`src/rtl/uart_tx_fifo.sv`:
```
`default_nettype none
// +----------------------------------------------------------------------------+
// | Module      : uart_tx_fifo                                                 |
// | Description : Byte FIFO feeding an 8-bit UART transmitter (8N1 by default).|
// |               Define UART_TX_PARITY_EN to insert an even-parity bit (8E1). |
// | Revision    : 1.0 - initial release                                        |
// +----------------------------------------------------------------------------+
module uart_tx_fifo #(
  parameter int CLK_DIV = 868,
  parameter int FIFO_AW = 6
) (
  input  logic       clk,
  input  logic       rst,
  input  logic [7:0] uart_data,
  input  logic       uart_data_write,
  output logic       uart_tx_ready,
  output logic       uart_txd,
  output logic       tx_busy,
  output logic       tx_overflow
);

  localparam int               DEPTH     = 2 ** FIFO_AW;
  localparam logic [15:0]      BAUD_LAST = 16'(CLK_DIV - 1);
  localparam logic [FIFO_AW:0] PTR_ONE   = (FIFO_AW + 1)'(1);

`ifdef UART_TX_PARITY_EN
  typedef enum logic [2:0] {
    IDLE   = 3'd0,
    START  = 3'd1,
    DATA   = 3'd2,
    PARITY = 3'd3,
    STOP   = 3'd4
  } state_t;
`else
  typedef enum logic [2:0] {
    IDLE   = 3'd0,
    START  = 3'd1,
    DATA   = 3'd2,
    STOP   = 3'd4
  } state_t;
`endif

  logic [7:0]       mem [DEPTH];
  logic [FIFO_AW:0] wptr;
  logic [FIFO_AW:0] rptr;
  logic             full;
  logic             empty;
  logic             wr_en;
  logic [7:0]       head;

  state_t           state;
  state_t           next_state;
  logic             pop;
  logic             baud_tick;
  logic [15:0]      baud_cnt;
  logic [2:0]       bit_cnt;
  logic [7:0]       shreg;
`ifdef UART_TX_PARITY_EN
  logic             parity_bit;
`endif

  // Extra pointer MSB distinguishes full from empty when the index bits match.
  assign full          = (wptr[FIFO_AW] != rptr[FIFO_AW]) &&
                         (wptr[FIFO_AW-1:0] == rptr[FIFO_AW-1:0]);
  assign empty         = (wptr == rptr);
  // Ready comes only from pointer flops, so a pop in the same cycle cannot rescue a write.
  assign uart_tx_ready = !full;
  assign wr_en         = uart_data_write && !full && !rst;
  assign head          = mem[rptr[FIFO_AW-1:0]];
  assign baud_tick     = (baud_cnt == BAUD_LAST);
  assign tx_busy       = (state != IDLE) || !empty;

  // Byte storage; contents need no reset because the pointers define validity.
  always_ff @(posedge clk) begin
    if (wr_en) begin
      mem[wptr[FIFO_AW-1:0]] <= uart_data;
    end
  end

  // Write/read pointers and the sticky overflow flag.
  always_ff @(posedge clk) begin
    if (rst) begin
      wptr        <= '0;
      rptr        <= '0;
      tx_overflow <= 1'b0;
    end else begin
      if (wr_en) begin
        wptr <= wptr + PTR_ONE;
      end
      if (pop) begin
        rptr <= rptr + PTR_ONE;
      end
      if (uart_data_write && full) begin
        tx_overflow <= 1'b1;
      end
    end
  end

  // Frame state register.
  always_ff @(posedge clk) begin
    if (rst) begin
      state <= IDLE;
    end else begin
      state <= next_state;
    end
  end

  // Next-state logic; the FIFO head is popped only from IDLE.
  always_comb begin
    next_state = state;
    pop        = 1'b0;
    case (state)
      IDLE: begin
        if (!empty) begin
          pop        = 1'b1;
          next_state = START;
        end
      end
      START: begin
        if (baud_tick) next_state = DATA;
      end
      DATA: begin
        if (baud_tick && (bit_cnt == 3'd7)) begin
`ifdef UART_TX_PARITY_EN
          next_state = PARITY;
`else
          next_state = STOP;
`endif
        end
      end
`ifdef UART_TX_PARITY_EN
      PARITY: begin
        if (baud_tick) next_state = STOP;
      end
`endif
      STOP: begin
        if (baud_tick) next_state = IDLE;
      end
      default: next_state = IDLE;
    endcase
  end

  // Baud/bit counters, shift register and the flopped serial output (one cycle behind state).
  always_ff @(posedge clk) begin
    if (rst) begin
      baud_cnt   <= '0;
      bit_cnt    <= '0;
      shreg      <= '0;
      uart_txd   <= 1'b1;
`ifdef UART_TX_PARITY_EN
      parity_bit <= 1'b0;
`endif
    end else begin
      if ((state == IDLE) || baud_tick) begin
        baud_cnt <= '0;
      end else begin
        baud_cnt <= baud_cnt + 16'd1;
      end

      if (pop) begin
        shreg      <= head;
        bit_cnt    <= '0;
`ifdef UART_TX_PARITY_EN
        parity_bit <= ^head;
`endif
      end else if ((state == DATA) && baud_tick) begin
        shreg   <= {1'b0, shreg[7:1]};
        bit_cnt <= bit_cnt + 3'd1;
      end

      case (state)
        IDLE:    uart_txd <= 1'b1;
        START:   uart_txd <= 1'b0;
        DATA:    uart_txd <= shreg[0];
`ifdef UART_TX_PARITY_EN
        PARITY:  uart_txd <= parity_bit;
`endif
        default: uart_txd <= 1'b1;
      endcase
    end
  end

endmodule
`default_nettype wire
```
`config.mk`:
```
export PLATFORM = asap7
export DESIGN_NAME = uart_tx_fifo
export DESIGN_NICKNAME = d
export VERILOG_FILES = /design/src/rtl/uart_tx_fifo.sv
export SDC_FILE = /design/constraint.sdc
export NUM_CORES = 1
export LEC_CHECK = 0
export CORE_MARGIN = 3
export CORE_UTILIZATION = 30
export CORNER = TC
export DETAILED_ROUTE_END_ITERATION = 8
export DONT_BUFFER_PORTS = 1
export PLACE_DENSITY_LB_ADDON = 0.1
export SETUP_SLACK_MARGIN = 20.0
export SYNTH_ARGS = -nofsm -noshare
export SYNTH_HDL_FRONTEND = slang
export SYNTH_SLANG_ARGS = --single-unit
```
`constraint.sdc`:
```
# times in ps, capacitances in fF
create_clock -name clk -period 400 [get_ports clk]
set_input_delay 20 -clock clk [delete_from_list [all_inputs] [get_ports clk]]
set_output_delay 20 -clock clk [all_outputs]
set_load 5 [all_outputs]
```
==> metrics, run 1 <==
worst path cell trace XOR2x2, AO221x1, OR4x2, BUFx6f, AND4x1, NAND2x1, OA21x2; top_reg_cell synth DFFHQNx1; routed len/inst 3.143 um; number of port buffers 0; post-route minimum period 383.1 ps; simple-gate area share of the yosys netlist 25.17%; Die ar. 1758 um^2; M4 Routed Length 602 um; Initial Utilization 30.31%; Std-Cell Rows ~130; critical path startpoint category flip-flop; total global routing overflow 0; chip width 41.93 um; chip height 41.93 um; diode count 0; worst slew pin tran 194.5 ps; H-Tree Depth 2; Seq pwr share 40.0%; antenna-violating nets left 0; M2 Wirelength between 4000 and 5000 um; Post-Synthesis Cells 3091; Sw Share 30.66%; power per cell area 11170 nW/um^2; Compound-Gate Fraction of Synth Area 23.06%; slowest CP cell NAND2x1; Synth cell types 42; Yosys warnings 1; Via-to-Cell Ratio 7.974; Crit path largest cell delay 71 ps; Crit Path Max Fanout 11; first-pass iteration count of the detailed router 6; drt first-iter violations between 600 and 700; Crit Path Class reg -> reg; Hold Path Class in -> reg; Final GP Congestion between 0.5 and 0.6; largest family of logic cells by synthesized area simple AND/OR/NAND/NOR gates; Clock power frac around 29%; synth top area cells DFFHQNx1 (42%), AO21x1 (10%), NAND2x1 (8.8%); final core utilization 31.75%; Final Hold Fails 0; Synthesized Nets 3102; Worst Skew 9.885 ps; wirelength, routed 10580 um; post-synthesis adder-cell area fraction 0%; max layer used M5; XOR/XNOR share of the synthesized area 0.7453%; Pleak 407.0 nW; Yosys top cell area share 42.46%; Area after DPL between 300 and 400 um^2; Overall Global Routing Usage between 6 and 7%; WP buf/inv 1; M3 wire length 4952 um; vias in the first global route 23460; internal power 0.003141 W; Worst VDD drop 4.355 mV; Worst Path Required 480 ps; fin crit share 95.78%; core area 1278 um^2; CTS tree built; max_cap viols 0; dpl hpwl 6549 um; Finished Cell Area 405.7 um^2; clk root buf BUFx8; Post-Syn Area 387.3 um^2; register area share after synthesis 42.46%; Critical Path Sink Type flip-flop; clk sinks 564; CTS Buffer Depth 3; CP delay by family, top simple AND/OR/NAND/NOR gates; io pins 15; ys async rst share 0%; first-pass GRT wire length 15060 um; Max Clock Freq 2610 MHz; status completed; fin nets between 3000 and 4000; drt drc 0; Crit path arrival time 463 ps; final setup TNS 0 ps; RSZ-0062 raised after global routing true; largest net degree at the start of global routing 77; clock-pin slew on the worst setup and hold paths 18 ps; max_slew headroom 39.21%; post-synth top area cell DFFHQNx1; cts bufs inserted 36; Area growth syn-to-layout 4.747%; total net switching power 0.001389 W; DR vias 26830; mean post-synth cell area roughly 0.13 um^2; Clock Latency Late Sink 97 ps; max-slew violations 0; share of layout cells above drive strength 1 24.88%; Logic pwr share 31.0%; Setup violations, final 0; FF+latch count, synth ~560
==> power by group through the flow <==
stage	sequential (W)	clock, W	combinational (W)
final	0.00181	0.00132	0.00140
after global routing	0.00181	0.00139	0.00147
after CTS	0.00181	0.00134	0.00140
after detailed placement	0.00187	0	0.00135
after global placement	0.00187	0	0.00135
after floorplan	0.00186	0	0.00116
==> per-stage QoR <==
stage / instances / hold WS (ps) / power, W / worst slack [ps]
after floorplan: 3091 / 40.92 / 0.003020 / 32.09
after global placement: 3241 / 18.28 / 0.003222 / 11.37
after detailed placement: 3241 / 18.42 / 0.003220 / 8.756
after CTS: 3348 / 1.160 / 0.004553 / 19.86
after global routing: 3365 / 5.599 / 0.004670 / 4.681
final: 3365 / 8.666 / 0.004531 / 16.90
==> state kept, by name (all words and copies together) (netlist names), named ones only <==
register     flops
rptr             7
uart_txd         1
tx_overflow      1
wptr             7
baud_cnt        16
state            3
bit_cnt          3
mem            512
shreg            8
==> metal layers <==
metal / up-vias / GRT usage (%)
M7: - / 0
M6: 0 / 0
M5: 0 / 0.8658
M4: 89 / 1.199
M3: 1093 / 13.89
M2: 15450 / 17.72
M1: 10200 / -
==> timing repair <==
action / 4_1_cts / 5_1_grt
setup buffers: 1 / 17
hold buffers: 44 / 0
endpoints found under the hold margin: 548 / 0
pin swaps: 1 / 5
endpoints found under the setup margin: 50 / 201
==> synthesized netlist by cell type, types with 14 or more instances <==
master / instances
DFFHQNx1: 564
AO21x1: 451
NAND2x1: 389
INVx1: 267
OA211x2: 249
NOR2x1: 245
BUFx2: 201
AND3x1: 195
OA21x2: 158
OR3x1: 97
AND2x2: 50
BUFx3: 41
OR4x1: 29
AND4x1: 26
BUFx6f: 15
NAND2x2: 15
OR2x2: 14
==> cells in the final DEF (no fill, tap or decap), types with 7 or more instances in the layout <==
cell type and count:
BUFx16f 32, AND2x2 48, NAND2x2 23, AND4x1 25, BUFx4f 7, OA211x2 249, OR4x1 29, OAI21x1 7
NOR2x1 245, BUFx6f 26, OR3x1 97, OR2x2 14, AND3x1 195, XNOR2x2 9, DFFHQNx1 561, XOR2x2 9
AND2x4 11, BUFx2 41, OA21x2 158, BUFx3 68, INVx1 264, AO21x2 8, BUFx10 8, BUFx8 14
INVx3 8, AO21x1 451, NAND2x1 381, AOI21x1 7
==> cell type report <==
cell class | instances | area (um^2)
multi-input cells | 1995 | 190.3
fillers | 5802 | 872.2
repair buffers | 146 | 15.44
flip-flops and latches | 564 | 164.5
inverters | 267 | 11.72
well taps | 331 | 9.652
clock buffers | 52 | 12.98
clock inverters | 10 | 1.050
==> cells by family after synthesis <==
family | after synthesis
AOI/OAI and AO/OA | 895
xor gates and xnor gates | 18
buffers and inverters | 532
DFF | 564
and+or+nand+nor | 1082
==> path summary, 6_finish.rpt <==
check / slack (ps) / from / cells past startpoint / to
setup reg to reg: 17 / rptr[1] / 7 / mem[51][6]
hold reg to reg: 53 / mem[22][1] / 1 / mem[22][1]
hold / removal: 9 / uart_data[5] / 3 / mem[13][5]
setup / recovery: 17 / rptr[1] / 7 / mem[51][6]
==> worst register-to-register path, delay by kind of cell (launching register included) <==
kind	cells	stage delay, ps
DFF	1	56
AOI/OAI and AO/OA	2	73
buffers and inverters	1	26
and+or+nand+nor	3	182
xor gates and xnor gates	1	30
Power figures use the tool's default switching activity.
==> run 2, diff against run 1 <==
- CELL_PAD_IN_SITES_DETAIL_PLACEMENT: not set -> 1
- CELL_PAD_IN_SITES_GLOBAL_PLACEMENT: not set -> 2
==> run 2 against run 1 <==
Against the previous run:
- the run now ends with setup timing unresolved
- die area stayed put
- clock-buffer cell count is 9 higher
- setup slack worse by 25 ps
- via count rose by 1.1%
- register-to-register slack worse by 25 ps
- sequential share of layout area decreased by 0.49 points
- critical path depth stayed put
- flip-flop and latch count is the same
- core utilization up 0.38 points
- combinational power up 5%
==> metrics, run 2 (same netlist as run 1, synthesis figures left out) <==
CTS Buffer Depth 3; slowest CP cell DFFHQNx3; clk sinks 564; Clock power frac 30.9%; reg2reg end shreg[2]; max-slew violations 0; status finished, violations left; final core utilization 32.13%; antenna-violating nets left 0; failing checks setup timing; Final WS setup -8.570 ps; Sw Share about 30%; R2R depth 7; Crit Path Class reg -> reg; Seq pwr share a little under two fifths; CP delay by family, top compound AO/OA/AOI/OAI gates; worst path cell trace BUFx12f, BUFx24, OA211x2, OR3x1, AO21x1, AND4x1, OR3x1; clk root buf BUFx8; Area growth syn-to-layout 6.015%; Crit Path Max Fanout 84; Max Clock Freq ~2400 MHz; overall power around 0.0047 W; Worst VDD drop 4.019 mV; cts bufs inserted 37; first-pass iteration count of the detailed router 4; diode count 0; Logic pwr share 31.0%; Initial Utilization 30.31%; drt first-iter violations 544; Worst Path Required between 400 and 500 ps; Final Hold Fails 0; max_slew headroom 30.47%; Pleak 416.8 nW; FILL cells 6874; chip height about 42 um; io pins 15; Reg2Reg Setup Slack -9 ps; Overall Global Routing Usage under 10%; share of layout cells above drive strength 1 25.34%; DR vias between 20000 and 30000; Crit path arrival time between 400 and 500 ps; chip width 41.93 um; Crit path largest cell delay 80 ps; largest net degree at the start of global routing 85; H-Tree Depth 2; routed len/inst roughly 3.3 um; max FFs per register 512; Critical Path Sink Type flip-flop; wirelength, routed 11000 um; Setup violations, final 4; power per cell area about 12000 nW/um^2; Via-to-Cell Ratio 8.028; Hold EP wptr[0]; critical path startpoint category flip-flop; Std-Cell Rows 132; Hold Path Class in -> reg; max_cap viols 0; vias in the first global route 24360; WP buf/inv 2; fin crit share 102.1%; post-route minimum period 408.6 ps; Area after DPL about 390 um^2; most frequent cells in the layout DFFHQNx1 (561), AO21x1 (450), NAND2x1 (384); total global routing overflow 0; internal power 0.003322 W; worst slew pin tran 222.5 ps; CTS tree built; Die ar. 1758 um^2; Worst Skew 10.49 ps; HP Start uart_data_write; hold path cells 6; Final GP Congestion 0.5497; most common cell after layout, fill and taps aside DFFHQNx1; dpl hpwl about 6700 um; total net switching power between 0.001 and 0.0015 W; RSZ-0062 raised after global routing true; drt drc 0; first-pass GRT wire length between 15000 and 20000 um; Finished Cell Area slightly above 400 um^2; cell mode on critical path OR3x1; number of port buffers 0; Clock Latency Late Sink approximately 100 ps; fin nets 3032; clock-pin slew on the worst setup and hold paths 20 ps; # placed instances 3240; final setup TNS -20.59 ps; core area 1278 um^2; post-route insts no fill about 3400
[run 2: worst max-delay path by stage]
stage | endpoint | cells past startpoint | slack, ps
floorplan | baud_cnt[14] | 7 | 32
global placement | mem[2][7] | 7 | 20
detailed placement | mem[2][7] | 7 | 16
CTS | mem[14][7] | 7 | 25
global route | shreg[5] | 7 | -12
finish | shreg[2] | 7 | -9
[run 2: power by group through the flow]
stage          clock network, W  logic [W]  registers, W
3_5_place_dp                  0    0.00137       0.00186
5_1_grt                 0.00154    0.00154       0.00181
4_1_cts                 0.00149    0.00142       0.00181
6_report                0.00147    0.00147       0.00181
2_1_floorplan                 0    0.00116       0.00186
3_3_place_gp                  0    0.00137       0.00187
[run 2: metal layers]
layer / part of all wire (%) / global-route usage [%] / routed length (um)
M2: 47 / 18.32 / 5176
M3: 47 / 14.40 / 5175
M4: 4.8 / 1.341 / 528
M5: 1.1 / 0.7411 / 119
M6: 0 / 0 / 0
M7: 0 / 0 / 0
[run 2: what timing repair did]
action / in CTS / in global routing
setup buffers: 0 / 17
hold buffers: 52 / 0
endpoints found under the hold margin: 548 / 0
gates cloned: 0 / 4
endpoints found under the setup margin: 10 / 96
pin swaps: 0 / 31
[run 2: metrics by stage]
step | worst slack [ps] | hold slack (ps)
after global placement | 19.73 | 20.18
after global routing | -11.50 | 4.302
final | -8.570 | 11.61
after floorplan | 32.09 | 40.92
after detailed placement | 15.76 | 20.30
after CTS | 24.57 | 0.04408
[run 2: final cells by class]
| type | instances | area, um^2 | share of cell area [%] |
|---|---|---|---|
| repair buffers | 155 | 17.57 | 4.279 |
| inverters | 267 | 11.74 | 2.858 |
| clock inverters | 7 | 0.9914 | 0.2415 |
| well taps | 331 | 9.652 | 2.351 |
| clock buffers | 61 | 15.40 | 3.750 |
| flip-flops and latches | 564 | 164.5 | 40.07 |
| multi-input cells | 1996 | 190.7 | 46.45 |
[run 2: worst min-delay path, delay by kind of cell]
kind / cells / cell delay (ps)
buffers and inverters: 3 / 56
AND/OR/NAND/NOR: 3 / 49
==> run 3, diff against run 2 <==
- MAX_ROUTING_LAYER: not set -> M5
==> run 3 against run 2 <==
Against the previous run:
- the flow still finishes with violations (setup timing)
- total power is 1.5% lower
- setup slack better by 3.5 ps
- wire length hardly changed
- cell count is 0.47% lower
- maximum frequency is 0.87% higher
- highest routed layer unchanged
==> metrics, run 3 (same netlist as run 1, synthesis figures left out) <==
Final WS setup -5.048 ps; M4 usage in global routing between 1 and 1.5%; Clock Latency Late Sink about 99 ps; Overall Global Routing Usage 9.395%; failing checks setup timing; most common cell after layout, fill and taps aside DFFHQNx1; Initial Utilization 30.31%; drt drc 0; slowest CP cell OA211x2; antenna-violating nets left 0; Crit Path Max Fanout 84; M3 GRT Util around 14%; total global routing overflow 0; fin crit share 101.3%; status finished, violations left; max_cap viols 0; max FFs per register 512; Worst Path Required 496 ps; wirelength, routed 10990 um; clk root buf BUFx8; chip width 41.93 um; worst path cell trace BUFx3, BUFx24, OA211x2, OR3x1, AO21x1, AND4x1, OR3x1; power per cell area 11490 nW/um^2; Max Clock Freq 2469 MHz; CTS tree built; diode count 0; first-pass GRT wire length 15660 um; GR peak layer M2; most frequent cells in the layout DFFHQNx1 (561), AO21x1 (451), NAND2x1 (387); cell mode on critical path OR3x1; DR vias between 20000 and 30000; CTS Buffer Depth 3; Area growth syn-to-layout 5.157%; # placed instances about 3200; Die ar. 1758 um^2; io pins 15; share of layout cells above drive strength 1 24.75%; dpl hpwl 6648 um; Worst Skew 10.22 ps; GR Util M2 around 18%; post-route minimum period ~410 ps; critical path startpoint category flip-flop; first-pass iteration count of the detailed router 5; final core utilization 31.87%; clock-pin slew on the worst setup and hold paths 16 ps; Worst VDD drop 4.131 mV; vias in the first global route 24230; Crit Path Class reg -> reg; Std-Cell Rows between 100 and 150; number of port buffers 0; Crit path arrival time 501 ps; clk sinks 564; chip height ~42 um; Hold Path Class in -> reg; post-route insts no fill 3365; RSZ-0062 raised after global routing true; max_slew headroom 26.67%; worst slew pin tran 234.7 ps; fin nets between 3000 and 4000; Pleak 408.3 nW; H-Tree Depth 2; Final Hold Fails 0; routed len/inst 3.267 um; core area 1278 um^2; Critical Path Sink Type flip-flop; largest net degree at the start of global routing 85; Via-to-Cell Ratio 7.915; Crit path largest cell delay ~73 ps; cts bufs inserted 37; Setup violations, final 3; max-slew violations 0; Final GP Congestion 0.5837; drt first-iter violations 535
[run 3: cell types whose count changed in the layout (fill, tap and decap cells not counted), moves of 2 or more]
cell,change
AND2x2,+3
NAND2x2,-3
NAND2x1,+3
BUFx12f,-6
AND2x4,-3
BUFx6f,-2
BUFx2,-3
[run 3: final cells by class]
type / count / area, um^2
clock inverter: 6 / 1.094
tap: 331 / 9.652
fill: 6874 / 870.6
clock buffer: 61 / 15.34
multi-input combinational: 1995 / 190.0
timing repair buffer: 141 / 14.92
inverter: 267 / 11.74
sequential: 564 / 164.5
[run 3: worst paths after layout]
check | from | end | slack, ps | cells after the start
setup / recovery | flip-flop | shreg[4] | -5 | 7
hold / removal | uart_data[0] | mem[11][0] | 9 | 4
setup reg to reg | flip-flop | shreg[4] | -5 | 7
hold reg to reg | mem[22][1] | mem[22][1] | 55 | 1
[run 3: worst max-delay path: cells and delay by family (launching register included)]
family	cells	cell delay, ps
AO/OA/AOI/OAI	2	99
buffers and inverters	2	74
flip-flops	1	71
AND/OR/NAND/NOR	3	90
[run 3: repair_timing]
item,4_1_cts,5_1_grt
endpoints found under the hold margin,548,0
hold buffers,51,0
cloned,0,1
setup buffers,0,8
pin swaps,0,10
endpoints found under the setup margin,4,80
[run 3: power by group]
part | internal [W] | switching (W) | total (W) | leakage (nW)
Combinational | 0.000696 | 0.000720 | 0.00142 | 262
Sequential | 0.00177 | 0.0000413 | 0.00181 | 122
Clock | 0.000803 | 0.000648 | 0.00145 | 24.4
Total | 0.00327 | 0.00141 | 0.00468 | 408
[run 3: per-layer routing]
metal,part of all wire [%],wire [um],vias to the layer above
M6,0,0,0
M1,-,-,10200
M7,0,0,-
M3,47,5204,760
M2,47,5194,15610
M4,4.2,459,68
M5,1.2,133,0
[run 3: stage by stage]
step	setup slack (ps)	hold slack [ps]	setup TNS, ps	cell area, um^2	power (W)
detailed placement	16.90	20.23	0	384.9	0.003226
global route	-8.597	7.762	-19.82	407.3	0.004826
CTS	24.21	0.5333	0	405.9	0.004704
floorplan	32.09	40.92	0	387.3	0.003020
finish	-5.048	9.464	-9.017	407.3	0.004678
global placement	19.13	20.05	0	384.9	0.003227
